### src/rtl/sc_randgen_arbiter_if.sv
// Handshake bundle for the LFSR random-number arbiter: seed load, draw
// requests/acks, drawn value and busy flag.
interface sc_randgen_arbiter_if;
   logic [7:0] SC_RANDGEN_ARBITER_seed_InBUS;
   logic       SC_RANDGEN_ARBITER_seedvalid_In;
   logic [1:0] SC_RANDGEN_ARBITER_req_InBUS;
   logic [1:0] SC_RANDGEN_ARBITER_ack_OutBUS;
   logic [7:0] SC_RANDGEN_ARBITER_data_OutBUS;
   logic       SC_RANDGEN_ARBITER_busy_Out;

   modport master (
      output SC_RANDGEN_ARBITER_seed_InBUS,
      output SC_RANDGEN_ARBITER_seedvalid_In,
      output SC_RANDGEN_ARBITER_req_InBUS,
      input  SC_RANDGEN_ARBITER_ack_OutBUS,
      input  SC_RANDGEN_ARBITER_data_OutBUS,
      input  SC_RANDGEN_ARBITER_busy_Out
   );

   modport slave (
      input  SC_RANDGEN_ARBITER_seed_InBUS,
      input  SC_RANDGEN_ARBITER_seedvalid_In,
      input  SC_RANDGEN_ARBITER_req_InBUS,
      output SC_RANDGEN_ARBITER_ack_OutBUS,
      output SC_RANDGEN_ARBITER_data_OutBUS,
      output SC_RANDGEN_ARBITER_busy_Out
   );
endinterface

### src/rtl/sc_randgen_arbiter.sv
// Two-requester round-robin arbiter handing out draws from an 8-bit
// Fibonacci LFSR that advances RANDGEN_STEPS times per draw.
module sc_randgen_arbiter #(
   parameter int RANDGEN_STEPS = 8
) (
   input logic                 SC_RANDGEN_ARBITER_CLOCK_50,
   input logic                 SC_RANDGEN_ARBITER_RESET_InLow,
   sc_randgen_arbiter_if.slave bus
);

   localparam logic [1:0] IDLE = 2'd0;
   localparam logic [1:0] LOAD = 2'd1;
   localparam logic [1:0] STEP = 2'd2;
   localparam logic [1:0] DONE = 2'd3;

   localparam logic [7:0] ZERO_SEED_SUBSTITUTE = 8'h43;

   logic [1:0] state;
   logic [7:0] lfsr;
   logic [7:0] seedHold;
   logic [7:0] dataReg;
   logic [3:0] stepCount;
   logic [1:0] ackReg;
   logic       grant;
   logic       lastGrant;
   logic       pickGrant;
   logic [7:0] lfsrStepped;

   assign lfsrStepped = {lfsr[6:0], lfsr[7] ^ lfsr[5] ^ lfsr[4] ^ lfsr[3]};

   // Round-robin choice: contention goes to whoever was not served last,
   // a lone requester always wins.
   always_comb begin
      pickGrant = 1'b0;
      if (bus.SC_RANDGEN_ARBITER_req_InBUS == 2'b11)
         pickGrant = ~lastGrant;
      else if (bus.SC_RANDGEN_ARBITER_req_InBUS[1])
         pickGrant = 1'b1;
   end

   always_ff @(posedge SC_RANDGEN_ARBITER_CLOCK_50 or negedge SC_RANDGEN_ARBITER_RESET_InLow) begin
      if (!SC_RANDGEN_ARBITER_RESET_InLow) begin
         state     <= IDLE;
         lfsr      <= ZERO_SEED_SUBSTITUTE;
         seedHold  <= 8'h00;
         dataReg   <= 8'h00;
         stepCount <= 4'd0;
         ackReg    <= 2'b00;
         grant     <= 1'b0;
         lastGrant <= 1'b1;
      end else begin
         case (state)
            IDLE: begin
               if (bus.SC_RANDGEN_ARBITER_seedvalid_In) begin
                  seedHold <= bus.SC_RANDGEN_ARBITER_seed_InBUS;
                  state    <= LOAD;
               end else if (|bus.SC_RANDGEN_ARBITER_req_InBUS) begin
                  grant     <= pickGrant;
                  stepCount <= 4'(RANDGEN_STEPS - 1);
                  state     <= STEP;
               end
            end
            LOAD: begin
               // An all-zero LFSR would lock up, so zero is swapped for the reset value.
               lfsr  <= (seedHold == 8'h00) ? ZERO_SEED_SUBSTITUTE : seedHold;
               state <= IDLE;
            end
            STEP: begin
               lfsr <= lfsrStepped;
               if (stepCount == 4'd0) begin
                  dataReg <= lfsrStepped;
                  ackReg  <= grant ? 2'b10 : 2'b01;
                  state   <= DONE;
               end else begin
                  stepCount <= stepCount - 4'd1;
               end
            end
            DONE: begin
               ackReg    <= 2'b00;
               lastGrant <= grant;
               state     <= IDLE;
            end
            default: state <= IDLE;
         endcase
      end
   end

   assign bus.SC_RANDGEN_ARBITER_ack_OutBUS  = ackReg;
   assign bus.SC_RANDGEN_ARBITER_data_OutBUS = dataReg;
   assign bus.SC_RANDGEN_ARBITER_busy_Out    = (state != IDLE);

endmodule

### src/flat_wrapper.sv
// flat-port wrapper written by rule: the top's interface ports become plain ports
module sc_randgen_arbiter_flat 
#(
   parameter int RANDGEN_STEPS = 8
)
  (SC_RANDGEN_ARBITER_CLOCK_50, SC_RANDGEN_ARBITER_RESET_InLow, bus_SC_RANDGEN_ARBITER_seed_InBUS, bus_SC_RANDGEN_ARBITER_seedvalid_In, bus_SC_RANDGEN_ARBITER_req_InBUS, bus_SC_RANDGEN_ARBITER_ack_OutBUS, bus_SC_RANDGEN_ARBITER_data_OutBUS, bus_SC_RANDGEN_ARBITER_busy_Out);
  sc_randgen_arbiter_if bus_i ();
  input logic SC_RANDGEN_ARBITER_CLOCK_50;
  input logic SC_RANDGEN_ARBITER_RESET_InLow;
  input wire logic [$bits(bus_i.SC_RANDGEN_ARBITER_seed_InBUS)-1:0] bus_SC_RANDGEN_ARBITER_seed_InBUS;
  input wire logic [$bits(bus_i.SC_RANDGEN_ARBITER_seedvalid_In)-1:0] bus_SC_RANDGEN_ARBITER_seedvalid_In;
  input wire logic [$bits(bus_i.SC_RANDGEN_ARBITER_req_InBUS)-1:0] bus_SC_RANDGEN_ARBITER_req_InBUS;
  output wire logic [$bits(bus_i.SC_RANDGEN_ARBITER_ack_OutBUS)-1:0] bus_SC_RANDGEN_ARBITER_ack_OutBUS;
  output wire logic [$bits(bus_i.SC_RANDGEN_ARBITER_data_OutBUS)-1:0] bus_SC_RANDGEN_ARBITER_data_OutBUS;
  output wire logic [$bits(bus_i.SC_RANDGEN_ARBITER_busy_Out)-1:0] bus_SC_RANDGEN_ARBITER_busy_Out;
  assign bus_i.SC_RANDGEN_ARBITER_seed_InBUS = bus_SC_RANDGEN_ARBITER_seed_InBUS;
  assign bus_i.SC_RANDGEN_ARBITER_seedvalid_In = bus_SC_RANDGEN_ARBITER_seedvalid_In;
  assign bus_i.SC_RANDGEN_ARBITER_req_InBUS = bus_SC_RANDGEN_ARBITER_req_InBUS;
  assign bus_SC_RANDGEN_ARBITER_ack_OutBUS = bus_i.SC_RANDGEN_ARBITER_ack_OutBUS;
  assign bus_SC_RANDGEN_ARBITER_data_OutBUS = bus_i.SC_RANDGEN_ARBITER_data_OutBUS;
  assign bus_SC_RANDGEN_ARBITER_busy_Out = bus_i.SC_RANDGEN_ARBITER_busy_Out;
  sc_randgen_arbiter #(.RANDGEN_STEPS(RANDGEN_STEPS)) u_core (.SC_RANDGEN_ARBITER_CLOCK_50(SC_RANDGEN_ARBITER_CLOCK_50), .SC_RANDGEN_ARBITER_RESET_InLow(SC_RANDGEN_ARBITER_RESET_InLow), .bus(bus_i));
endmodule
### config.mk
export PLATFORM = asap7
export DESIGN_NAME = sc_randgen_arbiter_flat
export DESIGN_NICKNAME = d
export VERILOG_FILES = /design/src/rtl/sc_randgen_arbiter_if.sv /design/src/rtl/sc_randgen_arbiter.sv /design/src/flat_wrapper.sv
export SDC_FILE = /design/constraint.sdc
export NUM_CORES = 1
export LEC_CHECK = 0
export ABC_AREA = 1
export ABC_CLOCK_PERIOD_IN_PS = 194
export BUFFER_PORTS_ARGS = -buffer_cell BUFx2_ASAP7_75t_R
export CORE_ASPECT_RATIO = 1.5
export CORE_MARGIN = 1.2
export CORE_UTILIZATION = 30
export CORNER = BC
export CTS_BUF_LIST = BUFx8_ASAP7_75t_R BUFx16f_ASAP7_75t_R
export CTS_CLUSTER_SIZE = 20
export DETAILED_ROUTE_END_ITERATION = 10
export HOLD_SLACK_MARGIN = 3.0
export PLACE_DENSITY = 0.58
export SYNTH_ARGS = -nofsm -noshare
export SYNTH_HDL_FRONTEND = slang
export SYNTH_SLANG_ARGS = --single-unit
### constraint.sdc
# times in ps, capacitances in fF
create_clock -name SC_RANDGEN_ARBITER_CLOCK_50 -period 194 [get_ports SC_RANDGEN_ARBITER_CLOCK_50]
set_clock_uncertainty 15 [all_clocks]
set_input_delay 19.4 -clock SC_RANDGEN_ARBITER_CLOCK_50 [delete_from_list [all_inputs] [get_ports SC_RANDGEN_ARBITER_CLOCK_50]]
set_output_delay 19.4 -clock SC_RANDGEN_ARBITER_CLOCK_50 [all_outputs]
set_load 10 [all_outputs]
==> key figures, run 1 <==
Pwr
  • Switching Fraction: 43.8%
  • Seq pwr share: 29.9%
  • Static leakage: 17.3 nW
  • Power density over the cells: 51100 mW/mm2
  • Power share of the clock group: 13.2%
  • Power dissipated by switching net loads: 0.802 mW
  • IR Drop Worst-Case VDD: 8900 uV
  • Internal Pwr Total: 1.03 mW
  • Power share of the combinational group: 56.9%

Routing
  • Routed len/inst: 1.23 um
  • M4 WL post-DR: 17 um
  • Starting DRC count in detailed routing: 23
  • Detailed-route wire length: 433 um
  • M3 Wirelength: 243 um
  • Mean number of vias per cell: 4.76
  • Routed M2 length: 148 um
  • Number of vias after detailed routing: 1671
  • Count of antenna-violating nets left after detailed routing: 0
  • TritonRoute pass-1 iters: 2
  • Number of DRC violations after detailed routing: 0

Setup path
  • CP endpoint kind: register
  • Arrival time at the worst endpoint: 191 ps
  • Critical Path RT: 200 ps
  • Worst-path maximum fanout: 7
  • Worst setup SP type: register
  • Class of the most critical setup path: register to register

Global routing
  • Global routing usage summed across all routing layers: 4.21%
  • Total overflow reported by the global router: 0
  • Largest net degree at the start of global routing: 21
  • Wire length of the first global-routing pass: 726 um
  • Via count of the first global-routing pass: 1677

CTS
  • Worst-Skew Late Latency: 36 ps
  • Maximum level of the CTS H-tree: 2
  • Worst-path clk slew: 11 ps
  • Number of sinks handled by clock tree synthesis: 34
  • TritonCTS clock tree: built
  • Longest Clk Path Bufs: 2
  • Post-CTS Resized: 0
  • TritonCTS Buffers: 5
  • Clock root buffer master: BUFx8_ASAP7_75t_R

Logic synthesis
  • Seq/Total Area, Yosys: 49.2%
  • Yosys warning total: 1
  • Top cell type's share of synthesized area: 49.2%
  • Count of mapped cells out of synthesis: 169
  • Netlist area before placement: 26.2 um2
  • Post-synthesis area per instance: 0.155 um2
  • Async set or reset register ratio after synthesis: 100%
  • Top cells by area, synth: DFFASRHQNx1_ASAP7_75t_R, OAI21x1_ASAP7_75t_R, NAND2x1_ASAP7_75t_R, NOR2x1_ASAP7_75t_R, AO21x1_ASAP7_75t_R
  • Library cell with the largest summed area after synthesis: DFFASRHQNx1_ASAP7_75t_R
  • Number of unique standard cell types used by synthesis: 24
  • Most common flop cell mapped by yosys: DFFASRHQNx1_ASAP7_75t_R
  • Flip-flop and latch count after synthesis: 34

Finish
  • Final #Nets: 281
  • Commonest non-fill, non-tap cell in the layout: BUFx2_ASAP7_75t_R
  • Post-synthesis to final-layout area growth: 36.7%
  • Inserted Diodes: 0
  • Filler instances: 447
  • Fraction of layout instances using a drive strength above 1: 39.4%
  • Commonest cells after routing, fill and taps aside: BUFx2_ASAP7_75t_R, DFFASRHQNx1_ASAP7_75t_R, TIEHIx1_ASAP7_75t_R
  • Fin cells: 351

Placement
  • Placed Instances: 315
  • Dpl ws: 11.7 ps
  • IO Port Bufs: 23
  • DPL Wire Length: 326 um
  • Final weighted congestion in routability-driven placement: 0.508

Timing
  • Highest attainable clock frequency: 5.41 GHz
  • Number of hold violations in the final report: 0
  • RSZ-0062 raised after global routing: false
  • Post-route minimum period: 185 ps
  • Rel. slew slack: 78.7%
  • Period Utilization, post-route: 95.2%
  • Setup violators final: 0
  • Worst Max-Slew Pin Slew: 68.1 ps
  • Post-route worst setup slack: 9.27 ps
  • Setup TNS after final layout: 0 ps
  • Slew Viols, Final: 0

Die
  • Y dimension of the die: 13.8 um
  • Core Footprint: 83.7 um2
  • Die boundary width: 10.0 um
  • Number of primary I/O pins: 24
  • Effective utilization at floorplan: 31.3%
  • Die area: 139 um2
  • Num rows: 41

Job
  • Number of max-cap violations: 0

Hold path
  • Worst min path class: input pin to register

Status
  • Status: completed
worst max-delay path, cell delays in order (launching register included):
cell,delay (ps)
DFFASRHQNx1_ASAP7_75t_R,46
BUFx3_ASAP7_75t_R,18
INVx4_ASAP7_75t_R,6
NAND2x2_ASAP7_75t_R,11
INVx5_ASAP7_75t_R,11
NAND3x2_ASAP7_75t_R,24
BUFx6f_ASAP7_75t_R,21
NAND2x1_ASAP7_75t_R,8
OAI21x1_ASAP7_75t_R,6
cells in the mapped netlist (2+ instances only):
cell and number:
INVx1_ASAP7_75t_R 20, OAI21x1_ASAP7_75t_R 19, NAND2x1_ASAP7_75t_R 24, NAND2x2_ASAP7_75t_R 5, OR2x2_ASAP7_75t_R 3, DFFASRHQNx1_ASAP7_75t_R 34
NOR2x1_ASAP7_75t_R 13, NAND3x1_ASAP7_75t_R 4, OA21x2_ASAP7_75t_R 7, AND2x2_ASAP7_75t_R 6, OA22x2_ASAP7_75t_R 5, XOR2x2_ASAP7_75t_R 5
AOI21x1_ASAP7_75t_R 2, OR4x1_ASAP7_75t_R 2, AO21x1_ASAP7_75t_R 11
power groups by stage:
stage	clock [mW]	sequential (mW)	combinational, mW
2_1_floorplan	0	0.555	0.851
3_3_place_gp	0	0.557	1.01
3_5_place_dp	0	0.558	1.01
4_1_cts	0.247	0.553	1.04
5_1_grt	0.254	0.557	1.09
6_report	0.241	0.547	1.04
kinds of logic (layout without fill, tap and decap cells):
| group | after synthesis | after routing | share of synthesized area (%) |
|---|---|---|---|
| DFF | 34 | 34 | 49.2 |
| xor gates and xnor gates | 5 | 5 | 3.06 |
| other | 1 | 34 | 0.167 |
| AOI/OAI and AO/OA | 45 | 45 | 19.2 |
| buffers and inverters | 25 | 92 | 5.24 |
| and+or+nand+nor | 59 | 59 | 23.1 |
what timing repair did:
action                                 in CTS  in global routing
setup buffers                               0                  2
setup endpoints to repair                   0                  1
hold buffers                               25                  1
endpoints found under the hold margin      30                  1
stage by stage:
step	instance area (um2)	total power [mW]	hold WS [ps]	utilization (%)
after global routing	35.8	1.90	3.70	42.8
final	35.8	1.83	4.38	42.8
after detailed placement	32.5	1.57	18.0	38.9
after floorplan	27.7	1.41	-21.4	-
after CTS	35.5	1.83	3.32	42.5
after global placement	32.5	1.56	17.2	38.9
per-layer routing:
layer / vias to the layer above / GRT usage [%] / share of wire (%)
M1: 703 / - / -
M2: 912 / 7.11 / 34
M3: 38 / 9.38 / 56
M4: 18 / 1.36 / 3.9
M5: 0 / 2.58 / 5.5
M6: 0 / 0 / 0
M7: - / 0 / 0
cell type report:
| cell class | instances | area [um2] | share of cell area (%) |
|---|---|---|---|
| clock inverter | 2 | 0.146 | 0.407 |
| timing repair buffer | 62 | 4.83 | 13.5 |
| inverter | 22 | 1.06 | 2.97 |
| multi-input combinational | 109 | 11.9 | 33.3 |
| clock buffer | 6 | 1.05 | 2.93 |
| tap | 82 | 2.39 | 6.68 |
| tie | 34 | 1.49 | 4.16 |
| sequential | 34 | 12.9 | 36.0 |
registers in the layout, summed over array words and instances (netlist names):
signal                                     cells
u_core.bus.SC_RANDGEN_ARBITER_ack_OutBUS       2
u_core.stepCount                               4
u_core.bus.SC_RANDGEN_ARBITER_data_OutBUS      8
u_core.seedHold                                8
u_core.lfsr                                    8
u_core.grant                                   1
u_core.state                                   2
u_core.lastGrant                               1
path summary, 6_finish.rpt:
path,to,start,depth (start not counted),slack (ps)
max in group asynchronous,u_core.lfsr[6]$_DFFE_PN1P_,SC_RANDGEN_ARBITER_RESET_InLow,5,102
worst max-delay path,u_core.bus.SC_RANDGEN_ARBITER_data_OutBUS[6]$_DFFE_PN0P_,u_core.state[1]$_DFFE_PN0P_,8,9
min in group asynchronous,u_core.lastGrant$_DFFE_PN1P_,SC_RANDGEN_ARBITER_RESET_InLow,5,15
worst min-delay path,u_core.seedHold[0]$_DFFE_PN0P_,bus_SC_RANDGEN_ARBITER_seed_InBUS[0],4,4
worst max register to register,u_core.bus.SC_RANDGEN_ARBITER_data_OutBUS[6]$_DFFE_PN0P_,u_core.state[1]$_DFFE_PN0P_,8,9
worst min register to register,u_core.bus.SC_RANDGEN_ARBITER_ack_OutBUS[1]$_DFFE_PN0P_,u_core.bus.SC_RANDGEN_ARBITER_ack_OutBUS[1]$_DFFE_PN0P_,1,23
Note: power is estimated with default switching activity, not from simulation.
==> run 2: changes to the inputs <==
--- a/config.mk
+++ b/config.mk
@@ -6,17 +6,18 @@
 export NUM_CORES = 1
 export LEC_CHECK = 0
 export ABC_AREA = 1
-export ABC_CLOCK_PERIOD_IN_PS = 194
+export ABC_CLOCK_PERIOD_IN_PS = 150
 export BUFFER_PORTS_ARGS = -buffer_cell BUFx2_ASAP7_75t_R
+export CAP_MARGIN = 40
 export CORE_ASPECT_RATIO = 1.5
 export CORE_MARGIN = 1.2
-export CORE_UTILIZATION = 30
+export CORE_UTILIZATION = 39
 export CORNER = BC
 export CTS_BUF_LIST = BUFx8_ASAP7_75t_R BUFx16f_ASAP7_75t_R
 export CTS_CLUSTER_SIZE = 20
 export DETAILED_ROUTE_END_ITERATION = 10
 export HOLD_SLACK_MARGIN = 3.0
-export PLACE_DENSITY = 0.58
+export PLACE_DENSITY = 0.69
 export SYNTH_ARGS = -nofsm -noshare
 export SYNTH_HDL_FRONTEND = slang
 export SYNTH_SLANG_ARGS = --single-unit
==> constraint.sdc (replaced) <==
# times in ps, capacitances in fF
create_clock -name SC_RANDGEN_ARBITER_CLOCK_50 -period 150 [get_ports SC_RANDGEN_ARBITER_CLOCK_50]
set_clock_uncertainty 15 [all_clocks]
set_input_delay 15 -clock SC_RANDGEN_ARBITER_CLOCK_50 [delete_from_list [all_inputs] [get_ports SC_RANDGEN_ARBITER_CLOCK_50]]
set_output_delay 15 -clock SC_RANDGEN_ARBITER_CLOCK_50 [all_outputs]
set_load 10 [all_outputs]
==> run 2 against run 1 <==
Against the previous run: the flow now finishes with violations (negative setup slack); combinational power increased by 58%; final cell count increased by 4.6%; worst hold slack better by 2.1 ps; sequential share of layout area fell by 3.3 points; routed wire length shrank 2.3%; clock-buffer cell count did not move; clock power rose by 24%; critical endpoint is now u_core.seedHold[5]$_DFFE_PN0P_.
==> key figures, run 2 (synthesis gave the netlist of run 1 again) <==
Status
  • Status: finished with violations
  • Violated checks: negative setup slack

Pwr
  • IR Drop Worst-Case VDD: 13500 uV
  • Switching Fraction: 42.4%
  • Seq pwr share: 26.3%
  • Power density over the cells: 66700 mW/mm2
  • Power share of the clock group: 11.4%
  • Internal Pwr Total: 1.52 mW
  • Static leakage: 21.7 nW
  • Power share of the combinational group: 62.3%
  • Power dissipated by switching net loads: 1.11 mW

Die
  • Die boundary width: 9.09 um
  • Number of primary I/O pins: 24
  • Core Footprint: 64.6 um2
  • Y dimension of the die: 12.4 um
  • Num rows: 36
  • Die area: 113 um2
  • Effective utilization at floorplan: 40.5%

Setup path
  • Worst-path maximum fanout: 7
  • CP endpoint kind: register
  • Max stage delay cell, worst path: DFFASRHQNx1_ASAP7_75t_R
  • Worst setup SP type: register
  • Cell breakdown of the critical path: NAND2x2 > NOR2x2 > BUFx6f > NOR2x2 > AO21x1
  • Arrival time at the worst endpoint: 176 ps
  • Longest individual stage delay on the worst path: 55 ps
  • Class of the most critical setup path: register to register
  • Critical Path RT: 157 ps
  • CP most frequent cell: NOR2x2_ASAP7_75t_R

Global routing
  • Wire length of the first global-routing pass: 748 um
  • GRT M3 Usage: 11.9%
  • Largest net degree at the start of global routing: 21
  • Global routing usage summed across all routing layers: 5.23%
  • GR M4 Demand/Resource: 1.73%
  • Total overflow reported by the global router: 0
  • M2 Use GR: 9.26%
  • Layer with the highest usage after global routing: M3
  • Via count of the first global-routing pass: 1827

Timing
  • Number of hold violations in the final report: 0
  • Post-route worst setup slack: -19.3 ps
  • Rel. slew slack: 77.1%
  • Highest attainable clock frequency: 5.91 GHz
  • Setup violators final: 35
  • Period Utilization, post-route: 113%
  • RSZ-0062 raised after global routing: true
  • Slew Viols, Final: 0
  • Post-route minimum period: 169 ps
  • Worst Max-Slew Pin Slew: 73.1 ps

CTS
  • Clock root buffer master: BUFx8_ASAP7_75t_R
  • TritonCTS clock tree: built
  • Worst-Skew Late Latency: 35 ps
  • Worst-path clk slew: 11 ps
  • Longest Clk Path Bufs: 2
  • Maximum level of the CTS H-tree: 2
  • Number of sinks handled by clock tree synthesis: 34
  • TritonCTS Buffers: 5

Finish
  • Final #Nets: 308
  • Filler instances: 333
  • Final Util: 61.0%
  • Commonest non-fill, non-tap cell in the layout: BUFx2_ASAP7_75t_R
  • Inserted Diodes: 0
  • Area of all placed cells without fillers: 39.4 um2
  • Post-synthesis to final-layout area growth: 50.5%
  • Commonest cells after routing, fill and taps aside: BUFx2_ASAP7_75t_R, DFFASRHQNx1_ASAP7_75t_R, TIEHIx1_ASAP7_75t_R
  • Fraction of layout instances using a drive strength above 1: 50.8%
  • Fin cells: 367

Placement
  • Placed Instances: 323
  • Final weighted congestion in routability-driven placement: 0.474
  • DPL Wire Length: 326 um
  • Post-detailed-placement cell area: 34.2 um2
  • IO Port Bufs: 23

Hold path
  • Worst min path class: input pin to register

Routing
  • Count of antenna-violating nets left after detailed routing: 0
  • Number of vias after detailed routing: 1765
  • TritonRoute pass-1 iters: 2
  • Mean number of vias per cell: 4.81
  • Number of DRC violations after detailed routing: 0
  • M4 WL post-DR: 27 um
  • Starting DRC count in detailed routing: 24
  • Routed len/inst: 1.15 um
  • Routed M2 length: 132 um
  • Detailed-route wire length: 423 um
  • M3 Wirelength: 240 um

Job
  • Number of max-cap violations: 0
run 2: cell types whose count changed in the layout (fill, tap and decap cells not counted), sizes merged:
cell / delta
BUF: +27
INV: -1
run 2: path summary, 6_finish.rpt:
| kind | slack [ps] | from | cells after the start | end |
|---|---|---|---|---|
| worst max-delay path | -19 | u_core.state[0]$_DFFE_PN0P_ | 5 | u_core.seedHold[5]$_DFFE_PN0P_ |
| worst min-delay path | 6 | bus_SC_RANDGEN_ARBITER_seedvalid_In | 4 | u_core.state[0]$_DFFE_PN0P_ |
| worst max register to register | -19 | u_core.state[0]$_DFFE_PN0P_ | 5 | u_core.seedHold[5]$_DFFE_PN0P_ |
| worst min register to register | 23 | u_core.bus.SC_RANDGEN_ARBITER_ack_OutBUS[0]$_DFFE_PN0P_ | 1 | u_core.bus.SC_RANDGEN_ARBITER_ack_OutBUS[0]$_DFFE_PN0P_ |
| max in group asynchronous | 57 | SC_RANDGEN_ARBITER_RESET_InLow | 5 | u_core.lastGrant$_DFFE_PN1P_ |
| min in group asynchronous | 7 | SC_RANDGEN_ARBITER_RESET_InLow | 5 | u_core.bus.SC_RANDGEN_ARBITER_data_OutBUS[2]$_DFFE_PN0P_ |
run 2: stage by stage:
stage          setup TNS (ps)  setup slack, ps  power, mW  hold WS, ps
5_1_grt                  -696            -24.3       2.73         7.65
4_1_cts                  -608            -21.1       2.56         4.60
6_report                 -523            -19.3       2.63         6.44
3_5_place_dp             -500            -19.6       2.18         12.3
3_3_place_gp             -467            -17.9       2.17         12.2
2_1_floorplan           -1081            -47.9       1.84        -25.8
run 2: routing by layer:
layer / vias up / part of all wire, %
M5: 0 / 5.0
M7: - / 0
M2: 944 / 31
M1: 756 / -
M6: 0 / 0
M3: 51 / 57
M4: 14 / 6.4
run 2: power by group through the flow:
stage / Clock, mW / Sequential [mW] / Combinational, mW
floorplan: 0 / 0.719 / 1.12
global placement: 0 / 0.695 / 1.47
detailed placement: 0 / 0.698 / 1.48
CTS: 0.305 / 0.691 / 1.56
global route: 0.316 / 0.701 / 1.71
finish: 0.300 / 0.691 / 1.64
run 2: layout make-up:
type / count / area [um2] / share of cell area (%)
Multi-Input combinational cell: 109 / 12.9 / 32.8
Sequential cell: 34 / 12.9 / 32.7
Timing Repair Buffer: 89 / 7.77 / 19.7
Tap cell: 72 / 2.10 / 5.33
Tie cell: 34 / 1.49 / 3.78
Inverter: 22 / 1.09 / 2.78
Clock buffer: 6 / 1.05 / 2.67
Clock inverter: 1 / 0.0729 / 0.185
run 2: critical path: cells and delay by family, from the launching register on:
kind | cells | cell delay [ps]
AND/OR/NAND/NOR | 3 | 49
buffers and inverters | 1 | 20
flip-flops | 1 | 55
AO/OA/AOI/OAI | 1 | 12
run 2: what timing repair did:
item / in CTS / in global routing
cloned: 0 / 1
setup endpoints to repair: 35 / 43
gates resized for setup: 14 / 17
endpoints found under the hold margin: 30 / 0
pin swaps: 13 / 14
setup buffers: 2 / 4
hold buffers: 30 / 0
==> run 3: changes to the inputs <==
--- a/config.mk
+++ b/config.mk
@@ -11,13 +11,13 @@
 export CAP_MARGIN = 40
 export CORE_ASPECT_RATIO = 1.5
 export CORE_MARGIN = 1.2
-export CORE_UTILIZATION = 39
+export CORE_UTILIZATION = 52
 export CORNER = BC
 export CTS_BUF_LIST = BUFx8_ASAP7_75t_R BUFx16f_ASAP7_75t_R
 export CTS_CLUSTER_SIZE = 20
 export DETAILED_ROUTE_END_ITERATION = 10
 export HOLD_SLACK_MARGIN = 3.0
-export PLACE_DENSITY = 0.69
+export PLACE_DENSITY = 0.85
 export SYNTH_ARGS = -nofsm -noshare
 export SYNTH_HDL_FRONTEND = slang
 export SYNTH_SLANG_ARGS = --single-unit
==> run 3 against run 2 <==
Against the previous run: power up 4.5%; clock power up 20%; clock-buffer cell count up 2; first-iteration DRC count down 4.2%; the flow still finishes with violations (negative setup slack); non-clock buffer count up 8; global-route usage up 2.5 points; maximum frequency down 2.4%; routed wire length up 28%; register-to-register slack worse by 4 ps; combinational power up 4%; highest routed layer unchanged; sequential power down 2%.
==> key figures, run 3 (synthesis gave the netlist of run 1 again) <==
Job
  • Number of max-cap violations: 0

Global routing
  • Global routing usage summed across all routing layers: 7.75%
  • Total overflow reported by the global router: 0
  • Via count of the first global-routing pass: 2000
  • Wire length of the first global-routing pass: 894 um
  • Largest net degree at the start of global routing: 24

Setup path
  • CP endpoint kind: output port
  • Worst setup SP type: register
  • Buffers and inverters on the worst path: 3
  • Arrival time at the worst endpoint: 143 ps
  • Longest individual stage delay on the worst path: 41 ps
  • Start point of the critical path: u_core.state[1]$_DFFE_PN0P_
  • Worst-path maximum fanout: 4
  • Launch point of the worst reg-to-reg path: u_core.state[1]$_DFFE_PN0P_
  • Max stage delay cell, worst path: DFFASRHQNx1_ASAP7_75t_R
  • CP most frequent cell: BUFx3_ASAP7_75t_R
  • Class of the most critical setup path: register to output port
  • Critical Path RT: 120 ps
  • Cell breakdown of the critical path: BUFx3 > NAND2x2 > BUFx3 > BUFx6f
  • Family of cells with the greatest summed delay on the critical path: buffers and inverters

Die
  • Y dimension of the die: 11.1 um
  • Die area: 90.8 um2
  • Die boundary width: 8.19 um
  • Number of primary I/O pins: 24
  • Effective utilization at floorplan: 54.6%
  • Core Footprint: 47.9 um2
  • Num rows: 31

Timing
  • Period Utilization, post-route: 116%
  • Slew Viols, Final: 0
  • Number of hold violations in the final report: 0
  • Post-route worst setup slack: -23.4 ps
  • RSZ-0062 raised after global routing: true
  • Worst Max-Slew Pin Slew: 74.3 ps
  • Setup violators final: 35
  • Post-route minimum period: 173 ps
  • Highest attainable clock frequency: 5.77 GHz
  • Rel. slew slack: 76.8%

Routing
  • Count of antenna-violating nets left after detailed routing: 0
  • Detailed-route wire length: 542 um
  • Number of DRC violations after detailed routing: 0
  • Routed len/inst: 1.48 um
  • Starting DRC count in detailed routing: 23
  • TritonRoute pass-1 iters: 3
  • Number of vias after detailed routing: 1980
  • Mean number of vias per cell: 5.40

CTS
  • Worst-Skew Late Latency: 36 ps
  • Worst-path clk slew: 11 ps
  • Number of sinks handled by clock tree synthesis: 34
  • Longest Clk Path Bufs: 2
  • TritonCTS Buffers: 5
  • Maximum level of the CTS H-tree: 2
  • TritonCTS clock tree: built
  • Clock root buffer master: BUFx8_ASAP7_75t_R

Finish
  • Area taken by flip-flops and latches: 12.9 um2
  • Post-synthesis to final-layout area growth: 51.0%
  • Fraction of layout instances using a drive strength above 1: 49.5%
  • Filler instances: 190
  • Final Util: 82.5%
  • Footprint of the multi-input gates: 12.5 um2
  • Commonest non-fill, non-tap cell in the layout: BUFx2_ASAP7_75t_R
  • Inserted Diodes: 0
  • Final #Nets: 317
  • Commonest cells after routing, fill and taps aside: BUFx2_ASAP7_75t_R, BUFx3_ASAP7_75t_R, DFFASRHQNx1_ASAP7_75t_R, TIEHIx1_ASAP7_75t_R, OAI21x1_ASAP7_75t_R
  • Fin cells: 367

Status
  • Violated checks: negative setup slack
  • Status: finished with violations

Hold path
  • Hold path startpoint: bus_SC_RANDGEN_ARBITER_seedvalid_In
  • Worst min path class: input pin to register

Placement
  • DPL Wire Length: 326 um
  • Final weighted congestion in routability-driven placement: 0.463
  • IO Port Bufs: 23
  • Placed Instances: 315

Pwr
  • Power density over the cells: 69500 mW/mm2
  • Static leakage: 22.2 nW
  • IR Drop Worst-Case VDD: 33000 uV
## run 3: changes by cell type in the layout (fill, tap and decap cells not counted), moves of 2 or more
cell	delta
INVx3_ASAP7_75t_R	-2
BUFx2_ASAP7_75t_R	+3
BUFx8_ASAP7_75t_R	+2
NOR2x2_ASAP7_75t_R	-9
NOR2x1_ASAP7_75t_R	+10
BUFx3_ASAP7_75t_R	+7
BUFx6f_ASAP7_75t_R	-2
## run 3: repair_timing
action | 4_1_cts | 5_1_grt
setup buffers | 9 | 4
hold endpoints to repair | 37 | 0
pin swaps | 12 | 10
gates cloned | 1 | 0
gates resized for setup | 16 | 6
setup endpoints to repair | 35 | 40
hold buffers | 31 | 0
## run 3: worst min-delay path: stages
cell and delay, ps:
BUFx2_ASAP7_75t_R 10, BUFx2_ASAP7_75t_R 13, INVx1_ASAP7_75t_R 14, AOI211x1_ASAP7_75t_R 17
## run 3: path summary, 6_finish.rpt
| kind | to | slack, ps | cells after the start |
|---|---|---|---|
| worst max-delay path | bus_SC_RANDGEN_ARBITER_busy_Out | -23 | 4 |
| worst min-delay path | u_core.state[0]$_DFFE_PN0P_ | 8 | 4 |
| worst max register to register | u_core.stepCount[0]$_DFFE_PN0P_ | -23 | 8 |
| worst min register to register | u_core.bus.SC_RANDGEN_ARBITER_ack_OutBUS[1]$_DFFE_PN0P_ | 23 | 1 |
| max in group asynchronous | u_core.bus.SC_RANDGEN_ARBITER_data_OutBUS[5]$_DFFE_PN0P_ | 78 | 5 |
| min in group asynchronous | u_core.stepCount[2]$_DFFE_PN0P_ | 8 | 5 |
## run 3: power by group
group | internal (mW) | total, mW | switching, mW
sequential | 0.564 | 0.678 | 0.114
clock | 0.240 | 0.360 | 0.120
combinational | 0.796 | 1.71 | 0.914
## run 3: area by class of cell
cell class	count	share of cell area, %
Timing Repair Buffer	97	21.0
Tap cell	62	4.58
Sequential cell	34	32.6
Inverter	22	2.88
Multi-Input combinational cell	110	31.6
Tie cell	34	3.76
Clock buffer	8	3.54
## run 3: layer usage
metal / up-vias / global-route usage [%] / part of all wire [%] / wire length (um)
M7: - / 0 / 0 / 0
M2: 1088 / 13.7 / 31 / 170
M4: 15 / 2.18 / 7.0 / 38
M1: 776 / - / - / -
M5: 0 / 2.43 / 2.8 / 15
M3: 101 / 18.8 / 59 / 318
M6: 0 / 0 / 0 / 0
## run 3: per-stage QoR
step / total power [mW] / hold WS (ps) / area (um2) / TNS, ps / worst slack (ps)
global route: 2.82 / 9.30 / 39.5 / -725 / -26.9
global placement: 2.18 / 13.8 / 34.0 / -376 / -15.1
floorplan: 1.84 / -25.8 / 27.9 / -1081 / -47.9
detailed placement: 2.20 / 14.1 / 34.0 / -428 / -17.6
CTS: 2.71 / 6.90 / 39.2 / -421 / -19.1
finish: 2.75 / 8.03 / 39.5 / -593 / -23.4
